### src/rtl/ifft8_seq.sv
// Sequential 8-point radix-2 DIT inverse FFT using one time-shared butterfly.
// Define IFFT8_SAT_EN to saturate output components; by default they wrap.
module ifft8_seq #(
    parameter int IN_W  = 4,
    parameter int OUT_W = IN_W + 2
) (
    input  logic                    clk,
    input  logic                    rst,
    input  logic                    in_valid,
    output logic                    in_ready,
    input  logic signed [IN_W-1:0]  in_re,
    input  logic signed [IN_W-1:0]  in_im,
    output logic                    out_valid,
    input  logic                    out_ready,
    output logic signed [OUT_W-1:0] out_re,
    output logic signed [OUT_W-1:0] out_im,
    output logic                    out_last
);

    localparam int W = IN_W + 4;
    localparam logic signed [W+9:0] C_P = (W+10)'(181);
    localparam logic signed [W+9:0] C_N = -C_P;

`ifdef IFFT8_SAT_EN
    localparam logic signed [W-1:0] SAT_MAX = {{(W-OUT_W+1){1'b0}}, {(OUT_W-1){1'b1}}};
    localparam logic signed [W-1:0] SAT_MIN = ~SAT_MAX;
`endif

    typedef enum logic [1:0] {LOAD, CALC, DRAIN} state_t;

    state_t                  state_q, state_d;
    logic [3:0]              cnt_q, cnt_d;
    logic                    in_ready_q, in_ready_d;
    logic                    out_valid_q, out_valid_d;
    logic                    out_last_q, out_last_d;
    logic signed [OUT_W-1:0] out_re_q, out_re_d;
    logic signed [OUT_W-1:0] out_im_q, out_im_d;

    logic signed [W-1:0]     buf_re_q [8];
    logic signed [W-1:0]     buf_im_q [8];

    logic                    load_we, bfly_we;
    logic [2:0]              idx_a, idx_b, load_slot, drain_nxt;
    logic [1:0]              tw;
    logic signed [W-1:0]     a_re, a_im, b_re, b_im, t_re, t_im;
    logic signed [W+9:0]     bx_re, bx_im, p_re, p_im;

    // Divide by 8 (floor), then reduce to the output width.
    function automatic logic signed [OUT_W-1:0] to_out(input logic signed [W-1:0] v);
        logic signed [W-1:0] s;
        s = v >>> 3;
`ifdef IFFT8_SAT_EN
        if (s > SAT_MAX)      return OUT_W'(SAT_MAX);
        else if (s < SAT_MIN) return OUT_W'(SAT_MIN);
        else                  return OUT_W'(s);
`else
        return OUT_W'(s);
`endif
    endfunction

    assign load_slot = {cnt_q[0], cnt_q[1], cnt_q[2]};
    assign drain_nxt = cnt_q[2:0] + 3'd1;

    // cnt_q[3:2] is the stage, cnt_q[1:0] the butterfly within the stage.
    always_comb begin
        idx_a = '0;
        idx_b = '0;
        tw    = '0;
        case (cnt_q[3:2])
            2'd0: begin
                idx_a = {cnt_q[1:0], 1'b0};
                idx_b = {cnt_q[1:0], 1'b1};
            end
            2'd1: begin
                idx_a = {cnt_q[1], 1'b0, cnt_q[0]};
                idx_b = {cnt_q[1], 1'b1, cnt_q[0]};
                tw    = {cnt_q[0], 1'b0};
            end
            2'd2: begin
                idx_a = {1'b0, cnt_q[1:0]};
                idx_b = {1'b1, cnt_q[1:0]};
                tw    = cnt_q[1:0];
            end
            default: ;
        endcase
    end

    assign a_re  = buf_re_q[idx_a];
    assign a_im  = buf_im_q[idx_a];
    assign b_re  = buf_re_q[idx_b];
    assign b_im  = buf_im_q[idx_b];
    assign bx_re = (W+10)'(b_re);
    assign bx_im = (W+10)'(b_im);

    // Twiddle W^-tw applied to b; W^0 and W^-2 are exact, the others use C/256.
    // NOTE: every always_comb output gets a default first so no path leaves it unassigned (no latch).
    always_comb begin
        p_re = '0;
        p_im = '0;
        t_re = b_re;
        t_im = b_im;
        case (tw)
            2'd1: begin
                p_re = bx_re * C_P - bx_im * C_P;
                p_im = bx_re * C_P + bx_im * C_P;
                t_re = W'(p_re >>> 8);
                t_im = W'(p_im >>> 8);
            end
            2'd2: begin
                t_re = -b_im;
                t_im = b_re;
            end
            2'd3: begin
                p_re = bx_re * C_N - bx_im * C_P;
                p_im = bx_re * C_P + bx_im * C_N;
                t_re = W'(p_re >>> 8);
                t_im = W'(p_im >>> 8);
            end
            default: ;
        endcase
    end

    always_comb begin
        state_d     = state_q;
        cnt_d       = cnt_q;
        out_valid_d = out_valid_q;
        out_last_d  = out_last_q;
        out_re_d    = out_re_q;
        out_im_d    = out_im_q;
        load_we     = 1'b0;
        bfly_we     = 1'b0;
        case (state_q)
            LOAD: begin
                if (in_valid && in_ready_q) begin
                    load_we = 1'b1;
                    cnt_d   = cnt_q + 4'd1;
                    if (cnt_q == 4'd7) begin
                        state_d = CALC;
                        cnt_d   = '0;
                    end
                end
            end
            CALC: begin
                bfly_we = 1'b1;
                cnt_d   = cnt_q + 4'd1;
                // Slot 0 is final after stage 3 butterfly 0, so x[0] can be loaded now.
                if (cnt_q == 4'd11) begin
                    state_d     = DRAIN;
                    cnt_d       = '0;
                    out_valid_d = 1'b1;
                    out_last_d  = 1'b0;
                    out_re_d    = to_out(buf_re_q[0]);
                    out_im_d    = to_out(buf_im_q[0]);
                end
            end
            DRAIN: begin
                if (out_ready) begin
                    if (cnt_q == 4'd7) begin
                        state_d     = LOAD;
                        cnt_d       = '0;
                        out_valid_d = 1'b0;
                        out_last_d  = 1'b0;
                    end else begin
                        cnt_d      = cnt_q + 4'd1;
                        out_last_d = (cnt_q == 4'd6);
                        out_re_d   = to_out(buf_re_q[drain_nxt]);
                        out_im_d   = to_out(buf_im_q[drain_nxt]);
                    end
                end
            end
            default: state_d = LOAD;
        endcase
        in_ready_d = (state_d == LOAD);
    end

    // NOTE: sequential state uses non-blocking assignments so all registers update from pre-edge values.
    always_ff @(posedge clk) begin
        if (rst) begin
            state_q     <= LOAD;
            cnt_q       <= '0;
            in_ready_q  <= 1'b0;
            out_valid_q <= 1'b0;
            out_last_q  <= 1'b0;
            out_re_q    <= '0;
            out_im_q    <= '0;
        end else begin
            state_q     <= state_d;
            cnt_q       <= cnt_d;
            in_ready_q  <= in_ready_d;
            out_valid_q <= out_valid_d;
            out_last_q  <= out_last_d;
            out_re_q    <= out_re_d;
            out_im_q    <= out_im_d;
        end
    end

    // NOTE: the sample buffer has no reset; every slot is rewritten by LOAD before it is read.
    always_ff @(posedge clk) begin
        if (load_we) begin
            buf_re_q[load_slot] <= {{(W-IN_W){in_re[IN_W-1]}}, in_re};
            buf_im_q[load_slot] <= {{(W-IN_W){in_im[IN_W-1]}}, in_im};
        end
        if (bfly_we) begin
            buf_re_q[idx_a] <= a_re + t_re;
            buf_im_q[idx_a] <= a_im + t_im;
            buf_re_q[idx_b] <= a_re - t_re;
            buf_im_q[idx_b] <= a_im - t_im;
        end
    end

    assign in_ready  = in_ready_q;
    assign out_valid = out_valid_q;
    assign out_last  = out_last_q;
    assign out_re    = out_re_q;
    assign out_im    = out_im_q;

endmodule

### config.mk
export PLATFORM = asap7
export DESIGN_NAME = ifft8_seq
export DESIGN_NICKNAME = d
export VERILOG_FILES = /design/src/rtl/ifft8_seq.sv
export SDC_FILE = /design/constraint.sdc
export NUM_CORES = 1
export LEC_CHECK = 0
export BUFFER_PORTS_ARGS = -buffer_cell BUFx2_ASAP7_75t_R
export CAP_MARGIN = 20
export CORE_UTILIZATION = 35
export CORNER = TC
export CTS_CLUSTER_DIAMETER = 30
export DETAILED_ROUTE_END_ITERATION = 8
export GPL_TIMING_DRIVEN = 0
export PLACE_DENSITY = 0.61
export SLEW_MARGIN = 20
export SYNTH_ARGS = -nofsm -noshare
export SYNTH_HDL_FRONTEND = slang
export SYNTH_SLANG_ARGS = --single-unit
### constraint.sdc
# times in ps, capacitances in fF
create_clock -name clk -period 3680 [get_ports clk]
set_input_delay 552 -clock clk [delete_from_list [all_inputs] [get_ports clk]]
set_output_delay 552 -clock clk [all_outputs]
set_load 10 [all_outputs]
## Word level (Yosys, flattened, before mapping)

Memory sizes are Yosys's and may differ from the RTL's.
Cells that the tools add are included.

| cells by class | value |
|---|---|
| $add $sub $neg | 11 |
| multipliers | 4 |
| div/mod/pow operators | 0 |
| order comparisons | 0 |
| equality and inequality tests | 15 |
| shifts and indexed selects | 0 |
| multiplexer cells | 45 |
| bitwise logic cells | 0 |
| reductions and logical operators | 12 |

Operators with widths:

| cell | count |
|---|---|
| multiplier 8 x 9 -> 16 bit, second input constant | 4 |
| one-hot mux 8 bit (3 select lines) | 2 |
| 2-to-1 mux 6 bit | 6 |
| adder 16 bit | 2 |
| subtractor 16 bit | 2 |
| one-hot mux 6 bit (2 select lines) | 2 |
| one-hot mux 3 bit (3 select lines) | 2 |
| adder 8 bit | 2 |
| 2-to-1 mux 4 bit | 4 |
| 2-to-1 mux 8 bit | 2 |
| OR reduction 8 bit | 2 |
| subtractor 8 bit | 2 |
| 2-to-1 mux 1 bit | 15 |
| one-hot mux 4 bit (3 select lines) | 1 |
| 2-to-1 mux 2 bit | 5 |
| inequality test 2 bit, second input constant | 5 |
| equality test 2 bit, second input constant | 4 |
| equality test 4 x 3 -> 1 bit, second input constant | 2 |
| negation 8 bit | 1 |
| AND reduction 4 bit | 2 |
| equality test 2 x 1 -> 1 bit, second input constant | 3 |
| zero test 2 bit | 3 |
| 2-to-1 mux 3 bit | 2 |
| one-hot mux 2 bit (3 select lines) | 1 |
| other kinds (9) | 11 |

| storage, ports and cells | value |
|---|---|
| flip-flop bits (word level) | 21 |
| bits in latches | 0 |
| bits in writable memories | 128 |
| ROM bits | 0 |
| input port bits | 12 |
| output and inout bits | 15 |
| word-level logic and storage cells | 96 |
| memories | 2 |

Memories:

| name | depth | width | rd ports | clocked after memory_dff | wr ports | RTL line | source |
|---|---|---|---|---|---|---|---|
| buf_im_q | 8 | 8 | 4 | 0 | 2 | 40 | `logic signed [W-1:0] buf_im_q [8];` |
| buf_re_q | 8 | 8 | 4 | 0 | 2 | 39 | `logic signed [W-1:0] buf_re_q [8];` |

## Depth between registers and ports, before layout

Gate-level depths: netlist of run 1.
An unclocked memory read counts as a cell.

| logic depth | value |
|---|---|
| word-level depth | 8 |
| gate-level depth with buffers | 49 |
| mapped depth without buffers | 44 |

## Worst setup path before layout of run 1

No wires, ideal clock.

| timing | value |
|---|---|
| path kind | register to register |
| start point | register cnt_q[0] |
| end point | memory buf_re_q[1][6] (netlist name) |
| setup time | 20.0 ps |
| arrival | 1578.9 ps |
| required time | 3660.0 ps |
| setup slack | 2081.1 ps |
| stages on the path, launching flop included | 50 |
| buffers on the path | 7 |
| clock period less this slack | 1598.9 ps |
| cell sequence | DFFHQNx1 -> BUFx6f -> INVx3 -> BUFx4f -> BUFx4f -> BUFx3 -> OR3x1 -> AO21x1 -> OA211x2 -> AND2x2 -> INVx2 -> BUFx4f -> XNOR2x2 -> INVx1 -> XNOR2x2 -> FAx1 -> INVx1 -> FAx1 -> [14 not listed] -> FAx1 -> FAx1 -> XNOR2x2 -> AO21x1 -> OA211x2 -> XNOR2x2 -> OR3x1 -> INVx1 -> AND3x1 -> OR2x2 -> OA21x2 -> BUFx2 -> INVx1 -> FAx1 -> FAx1 -> BUFx2 -> OAI22x1 -> AO21x1 |

RTL lines:

| item | RTL line | source |
|---|---|---|
| from (decl) | 32 | `logic [3:0] cnt_q, cnt_d;` |
| from (signal assigned) | 188 | `cnt_q <= cnt_d;` |
| to (decl) | 39 |  |

==> metrics.csv, run 1 <==
metric,value,unit
grt_start_max_net_pins,17,
crit_required,3760,ps
cp.arrival,1915,ps
drt-wirelength-per-cell,3.558,um
yosys_warnings,1,
ys_seq_elements,147,
die_width,30.08,um
firstDrtPassIters,5,
min_period,1835,ps
setup.worst_path.start_class,flop,
cts_root_buf,BUFx8,
gp_congestion,0.6691,
tns,0,ps
coreArea,779.4,um2
grt_pass1_wl,13.14,mm
dp_hpwl,7.181,mm
drtIter0Drc,705,
drv_cap,0,
start_util,35.42,%
crit_type,reg2reg,
viasPerCell,8.891,
ctsHoldBuffers,0,
portBuffers,25,
clk_pin_slew,14,ps
dieArea,904.9,um2
vias,23551,
diodes,0,
cts.sinks,147,
path_common_cell,FAx1,
syn-num-nets,2459,
drive_above_1_share,37.35,%
fp.dieH,30.08,um
synth_cell_type_count,49,
pre_cts_ws,1852,ps
syn_area,276.0,um2
ant_nets,0,
fp-row-count,103,
fin_skew,10.05,ps
cts_resized,0,
layout.nets,2503,
clockBufferDepth,2,
setup_viol,0,
slew_violations,0,
outcome,completed,
grt_usage,12.25,%
drc,0,
synth_area_per_cell,0.1182,um2
cts_setup_buffers,0,
fmax,544.9,MHz
finalWirelength,9.424,mm
setup_ws,1845,ps
max_slew.worst_pin.slew,209.9,ps
grt_pass1_vias,20211,
syn_inst,2335,
period_share,49.87,%
io_pins,27,
overflow,0,
cp_slowest_cell,FAx1,
cts_made_buffers,17,
insertion_delay,85,ps
endpoint_kind,flop,
grt_setup_unrepaired,false,
syn_to_final_growth,6.312,%
cts_tree,built,
slew_headroom,34.42,%
finalHoldViolCount,0,
htreeDepth,4,
critPathMaxStageDelay,131,ps
cp_max_fo,11,
synth-seq-area-share,15.53,%
hold_class,reg2reg,
==> logic make-up (layout without fill, tap and decap cells) <==
kind of cell	count (synthesis)	after routing	share of synthesized area [%]
and+or+nand+nor	738	738	24.26
AOI/OAI and AO/OA	644	644	28.05
buffers and inverters	431	487	8.974
xor gates and xnor gates	226	226	13.15
adders and majority gates	149	149	10.04
DFF	147	147	15.53
==> synth_stat cells, drive strengths merged <==
cell,n,share of area (%)
MAJ,37,1.8
OA22,6,0.32
AOI21,33,1.4
AO211,6,0.51
BUF,169,4.8
AOI22,3,0.16
NAND2,173,5.5
AND3,64,2.0
AO31,7,0.59
NOR3,11,0.64
XOR2,33,1.9
OA21,80,3.0
DFFHQN,147,16
AO221,101,5.3
AO33,2,0.11
AND2,107,3.5
OAI21,30,1.3
NAND3,5,0.29
NOR2,154,4.9
AOI221,8,0.59
AO21,157,5.0
AOI211,3,0.19
OA33,1,0.053
OA211,123,5.2
AO222,8,0.51
OAI22,29,1.5
AO22,26,1.2
OR4,19,0.70
OR3,127,4.0
OR5,4,0.17
AND5,4,0.17
OR2,47,1.5
FA,112,8.3
INV,262,4.2
AND4,23,0.86
AO32,13,0.55
XNOR2,193,11
OA222,3,0.19
OA31,5,0.40
==> layer usage <==
metal / vias up / wire length (um) / track usage [%]
M7: - / 0 / 0
M6: 0 / 16 / 0
M5: 17 / 256 / 2.323
M4: 268 / 1416 / 5.205
M3: 2174 / 4462 / 24.28
M2: 13156 / 3272 / 27.94
M1: 7936 / - / -
==> state kept, by name (all words and copies together), names as in the netlist <==
signal and flops:
state_q 2, buf_re_q 64, out_last 1, out_im 5
out_re 5, cnt_q 4, buf_im_q 64, out_valid 1
in_ready 1
==> layout by cell type, fill, tap and decap left out, types with 14 or more instances in the layout <==
cell type  netlist  final
BUFx2          143    169
DFFHQNx1       147    147
OR2x2           47     47
OAI21x1         30     30
AOI21x1         33     33
AND4x1          22     22
OA21x2          80     80
NOR2x1         154    154
AO221x1        101    101
OR4x1           19     19
BUFx3           14     14
AO22x1          26     26
FAx1           112    112
MAJx2           37     37
AND2x2         104    104
NAND2x1        170    170
INVx1          254    254
AO21x1         157    157
BUFx16f          0     16
XNOR2x2        190    190
OA211x2        123    123
XOR2x2          33     33
OAI22x1         29     29
AND3x1          63     63
OR3x1          127    127
==> worst max-delay path, delay by kind of cell (launching register included) <==
family	cells	cell delay, ps
flops	1	54
fa+ha+maj	11	703
simple gates	5	165
buf+inv	17	405
xor+xnor	4	181
compound gates	10	298
==> area by class of cell <==
class                      count  area (um2)
sequential                   147       42.87
clock buffer                  25       7.509
buffer                       169       13.17
clock inverter                 6      0.5686
tap                          258       7.523
timing repair buffer          25       1.823
fill                        3817       486.0
inverter                     262       11.61
multi-input combinational   1757       208.4
==> final timing paths <==
| path | startpoint | end | slack, ps | depth (start not counted) |
|---|---|---|---|---|
| worst max-delay path | cnt_q[0] | buf_re_q[7][5] | 1845 | 47 |
| worst min-delay path | buf_re_q[0][2] | buf_re_q[0][2] | 72 | 2 |
| worst max register to register | cnt_q[0] | buf_re_q[7][5] | 1845 | 47 |
| worst min register to register | buf_re_q[0][2] | buf_re_q[0][2] | 72 | 2 |
==> stage by stage <==
| step | std cells | hold slack [ps] | instance area, um2 | util (%) |
|---|---|---|---|---|
| after CTS | 2649 | 71.03 | 293.5 | 37.65 |
| after floorplan | 2335 | 67.02 | 276.0 | - |
| final | 2649 | 71.87 | 293.5 | 37.65 |
| after global placement | 2618 | 70.44 | 285.4 | 36.61 |
| after global routing | 2649 | 73.94 | 293.5 | 37.65 |
| after detailed placement | 2618 | 70.68 | 285.4 | 36.61 |
Power of run 1 is not shown: default switching activity piles up to over one toggle a cycle in this logic, so the estimate is an artifact.
==> run 2, diff against run 1 <==
PLACE_DENSITY = 0.63   (was 0.61)
clock period = 1630 ps   (was 3680 ps; I/O delays follow)
==> run 2 against run 1 <==
Cell count is 2.3% higher. First-iteration DRC count fell by 2.3%. Critical path depth is 1 lower. Worst hold slack worse by 1.2 ps. Global-route usage hardly changed. Non-clock buffer count increased by 60. Routed wire length down 0.39%. Die area unchanged. Clock-buffer cell count is 2 lower. Critical endpoint is now buf_re_q[1][6]. Largest cell class unchanged. Highest routed layer unchanged.
==> metrics.csv, run 2 (synthesized netlist as in run 1, its figures left out) <==
metric,value,unit,change
outcome,completed,,
cp.arrival,1659,ps,-256 ps
setup.worst_path.start_class,flop,,
use_m2,27.40,%,-0.55 points
finalHoldViolCount,0,,unchanged
coreArea,779.4,um2,unchanged
htreeDepth,4,,unchanged
ctsHoldBuffers,0,,unchanged
max_slew.worst_pin.slew,199.9,ps,-9.984 ps
insertion_delay,92,ps,+7 ps
start_util,35.42,%,unchanged
m4_usage,5.081,%,-0.12 points
grt_usage,12.21,%,-0.049 points
vias,24210,,+2.8%
layout.nets,2563,,+2.4%
fp.dieH,30.08,um,unchanged
dp_hpwl,7.114,mm,-0.93%
fp-row-count,103,,unchanged
hold_class,reg2reg,,
drtIter0Drc,689,,-2.3%
drive_above_1_share,39.44,%,+2.1 points
period_share,97.57,%,+48 points
dieArea,904.9,um2,unchanged
endpoint_kind,flop,,
drt-wirelength-per-cell,3.464,um,-2.6%
viasPerCell,8.934,,+0.48%
slew_violations,0,,unchanged
placed_area,285.4,um2,unchanged
grtUsagem3,23.92,%,-0.35 points
cts.sinks,147,,unchanged
syn_to_final_growth,8.641,%,
grt_pass1_wl,13.12,mm,-0.15%
crit_buf_inv,14,,-3
cp_slowest_cell,FAx1,,
grt_pass1_vias,20595,,+1.9%
portBuffers,25,,unchanged
final_cell_mix,"INVx1 (247), XNOR2x2 (190), NAND2x1 (167), AO21x1 (156), NOR2x1 (153)",,
cts_made_buffers,17,,unchanged
clockBufferDepth,2,,unchanged
finalWirelength,9.387,mm,-0.39%
cts_tree,built,,
place_inst,2618,,unchanged
grt_start_max_net_pins,20,,+3
setup_viol,0,,unchanged
top_regs,"buf_im_q (64), buf_re_q (64)",,
busiest_layer,M2,,
overflow,0,,unchanged
min_period,1590,ps,-244.9 ps
setup_ws,39.65,ps,-1805 ps
cp_max_fo,10,,-1
drc,0,,unchanged
cts_root_buf,BUFx8,,
path_common_cell,FAx1,,
fmax,628.8,MHz,+15%
path_delay_family,adder cells,,
diodes,0,,unchanged
critPathMaxStageDelay,85,ps,-46 ps
final_common_cell,INVx1,,
fin_skew,19.50,ps,+9.453 ps
drv_cap,0,,unchanged
finalNonFillerCells,2710,,+2.3%
die_width,30.08,um,unchanged
io_pins,27,,unchanged
gp_congestion,0.6596,,-1.4%
design_area,299.9,um2,+2.2%
crit_required,1698,ps,-2062 ps
pre_cts_ws,-194.5,ps,-2047 ps
crit_type,reg2reg,,
clk_pin_slew,14,ps,about the same
slew_headroom,37.54,%,+3.1 points
ant_nets,0,,unchanged
num-fill-cells,3789,,-0.73%
firstDrtPassIters,4,,-1
[run 2: cell count changes in the layout (fill, tap and decap cells not counted), moves of 4 or more]
cell | previous run | this run
INVx1 | 254 | 247
INVx3 | 4 | 8
BUFx2 | 169 | 152
BUFx3 | 14 | 79
BUFx6f | 4 | 12
[run 2: area by class of cell]
type,count,area (um2),share of cell area [%]
plain buffers,163,13.75,4.585
clock buffers,23,6.648,2.217
clock inverters,9,0.7727,0.2577
inverters,262,11.84,3.948
multi-input cells,1757,208.8,69.64
flip-flops and latches,147,42.87,14.29
well taps,258,7.523,2.509
repair buffers,91,7.655,2.553
[run 2: repair_timing]
item	4_1_cts	5_1_grt
pin swaps	29	40
endpoints found under the setup margin	103	63
setup buffers	33	33
gates resized for setup	16	49
gates cloned	0	0
[run 2: metrics by stage]
step	utilization (%)	hold WS [ps]	setup TNS, ps
4_1_cts	37.97	70.01	0
2_1_floorplan	-	67.02	0
3_5_place_dp	36.61	69.16	-10877
6_report	38.48	70.63	0
3_3_place_gp	36.61	70.23	-9188
5_1_grt	38.48	71.80	-51.58
[run 2: final timing paths]
path	from	end	slack [ps]	cells past startpoint
max reg2reg	cnt_q[3]	buf_re_q[1][6]	40	46
min	buf_re_q[0][2]	buf_re_q[0][2]	71	2
min reg2reg	buf_re_q[0][2]	buf_re_q[0][2]	71	2
max	cnt_q[3]	buf_re_q[1][6]	40	46
[run 2: worst reg2reg max path: cells and delay by family, from the launching register on]
kind                     cells  stage delay, ps
flip-flops                   1              72
adder cells (fa/ha/maj)     12             567
AND/OR/NAND/NOR              6             170
XOR/XNOR                     4             168
buffers and inverters       14             323
AO/OA/AOI/OAI               10             279
[run 2: metal layers]
layer / wire length [um] / up-vias
M1: - / 8057
M2: 3127 / 13433
M3: 4365 / 2413
M4: 1497 / 295
M5: 386 / 12
M6: 9 / 0
M7: 0 / -
Power of run 2 is left out for the same reason.
==> run 3, diff against run 2 <==
PLACE_DENSITY = 0.61   (was 0.63)
clock period = 1580 ps   (was 1630 ps; I/O delays follow)
==> run 3 against run 2 <==
Cell count up 2.8%. Final area up 3.8%. Critical path type unchanged. Critical path depth down 1. Flip-flop and latch count unchanged. Register-to-register slack worse by 4 ps. Highest routed layer is now M7. Via count up 1.8%. Non-clock buffer count up 75. Clock-buffer cell count up 5. Critical endpoint is now buf_im_q[7][6].
==> metrics.csv, run 3 (synthesized netlist as in run 1, its figures left out) <==
metric,value,unit,change
m4WireLength,1.489,mm,-0.53%
fin_skew,9.073,ps,-10.43 ps
cp_max_fo,10,,unchanged
htreeDepth,4,,unchanged
io_pins,27,,unchanged
syn_to_final_growth,12.77,%,
min_period,1544,ps,-45.86 ps
setup_ws,35.51,ps,-4.141 ps
clk_pin_slew,13,ps,about the same
utilization,39.94,%,+1.5 points
setup.worst_path.start_class,flop,,
setup_viol,0,,unchanged
layout.nets,2638,,+2.9%
drtIter0Drc,803,,+17%
cts_root_buf,BUFx8,,
period_share,97.75,%,+0.19 points
grt_setup_unrepaired,true,,
drc,0,,unchanged
slew_violations,0,,unchanged
finalNonFillerCells,2785,,+2.8%
viasPerCell,8.850,,-0.94%
insertion_delay,84,ps,-8 ps
ant_nets,0,,unchanged
outcome,completed,,
die_width,30.08,um,unchanged
endpoint_kind,flop,,
drv_cap,0,,unchanged
coreArea,779.4,um2,unchanged
fp-row-count,103,,unchanged
path_common_cell,FAx1,,
slew_headroom,36.00,%,-1.5 points
worstHoldStart,buf_re_q[0][2],,
grt_usage,12.34,%,+0.14 points
drt-m2-wl,3.259,mm,+4.2%
dieArea,904.9,um2,unchanged
cp.arrival,1610,ps,-49 ps
topRoutingLayerUsed,M7,,
reg2reg_depth,45,,-2.2%
r2r_slack,36,ps,-4 ps
overflow,0,,unchanged
gp_congestion,0.6710,,+1.7%
max_slew.worst_pin.slew,204.8,ps,+4.941 ps
fmax,647.5,MHz,+3.0%
rr_startpoint,cnt_q[3],,
firstDrtPassIters,4,,unchanged
cts_tree,built,,
cts.sinks,147,,unchanged
fp.dieH,30.08,um,unchanged
critPathMaxStageDelay,72,ps,-13 ps
diodes,0,,unchanged
drive_above_1_share,41.99,%,+2.5 points
crit_required,1645,ps,-53 ps
grt_start_max_net_pins,20,,unchanged
cp-endpoint,buf_im_q[7][6],,
drt-wirelength-per-cell,3.451,um,-0.36%
grt_pass1_wl,13.24,mm,+0.94%
startpoint,cnt_q[3],,
cts_made_buffers,17,,unchanged
grt_pass1_vias,20553,,-0.20%
dp_hpwl,7.195,mm,+1.1%
pre_cts_ws,-250.8,ps,-56.35 ps
vias,24647,,+1.8%
crit_type,reg2reg,,
final_common_cell,INVx1,,
top_regs,"buf_im_q (64), buf_re_q (64)",,
start_util,35.42,%,unchanged
wl_m3,4.523,mm,+3.6%
hold_class,reg2reg,,
final_cell_mix,"INVx1 (240), XNOR2x2 (190), NAND2x1 (161), AO21x1 (154), NOR2x1 (152)",,
finalHoldViolCount,0,,unchanged
r2r_end,buf_im_q[7][6],,
finalWirelength,9.612,mm,+2.4%
place_inst,2618,,unchanged
cp_slowest_cell,DFFHQNx1,,
tns,0,ps,unchanged
clockBufferDepth,2,,unchanged
portBuffers,25,,unchanged
## run 3: changes by cell type in the layout (fill, tap and decap cells not counted), sizes merged
cell,change
BUF,+80
INV,-5
## run 3: metal layers
layer  vias to the layer above  global-route usage (%)
M1                        8205                       -
M2                       13638                   28.25
M3                        2479                   24.37
M4                         300                   4.500
M5                          21                   2.978
M6                           4                 0.02055
M7                           -                  0.1480
## run 3: timing repair
| action | in CTS | in global routing |
|---|---|---|
| setup buffers | 47 | 93 |
| hold buffers | 0 | 0 |
| resized for setup | 38 | 98 |
| pin swaps | 39 | 67 |
| endpoints found under the setup margin | 103 | 61 |
| gates cloned | 0 | 2 |
## run 3: metrics by stage
step                area [um2]  hold slack, ps
detailed placement       285.5           70.57
finish                   311.3           71.21
global placement         285.5           70.27
CTS                      299.8           71.19
global route             311.3           74.61
floorplan                276.1           67.02
## run 3: worst min path at each step
stage	end	cells after the start	slack, ps
3_5_place_dp	buf_re_q[0][2]	2	71
4_1_cts	buf_re_q[0][2]	2	71
2_1_floorplan	buf_re_q[0][2]	2	67
3_3_place_gp	buf_re_q[0][2]	2	70
6_report	buf_re_q[0][2]	2	71
5_1_grt	buf_re_q[1][0]	2	75
## run 3: final cells by class
class,count,area (um2)
Inverter,262,11.97
Sequential cell,147,42.87
Tap cell,258,7.523
Fill cell,3846,468.1
Clock inverter,4,0.3208
Clock buffer,28,8.879
Buffer,162,15.35
Multi-Input combinational cell,1757,209.9
Timing Repair Buffer,167,14.51
## run 3: critical path, delay by kind of cell, from the launching register on
family          cells  cell delay (ps)
fa+ha+maj          11              410
xor+xnor           10              376
buf+inv            13              324
compound gates      6              173
simple gates        5              153
flops               1               72
Power of run 3 is left out for the same reason.
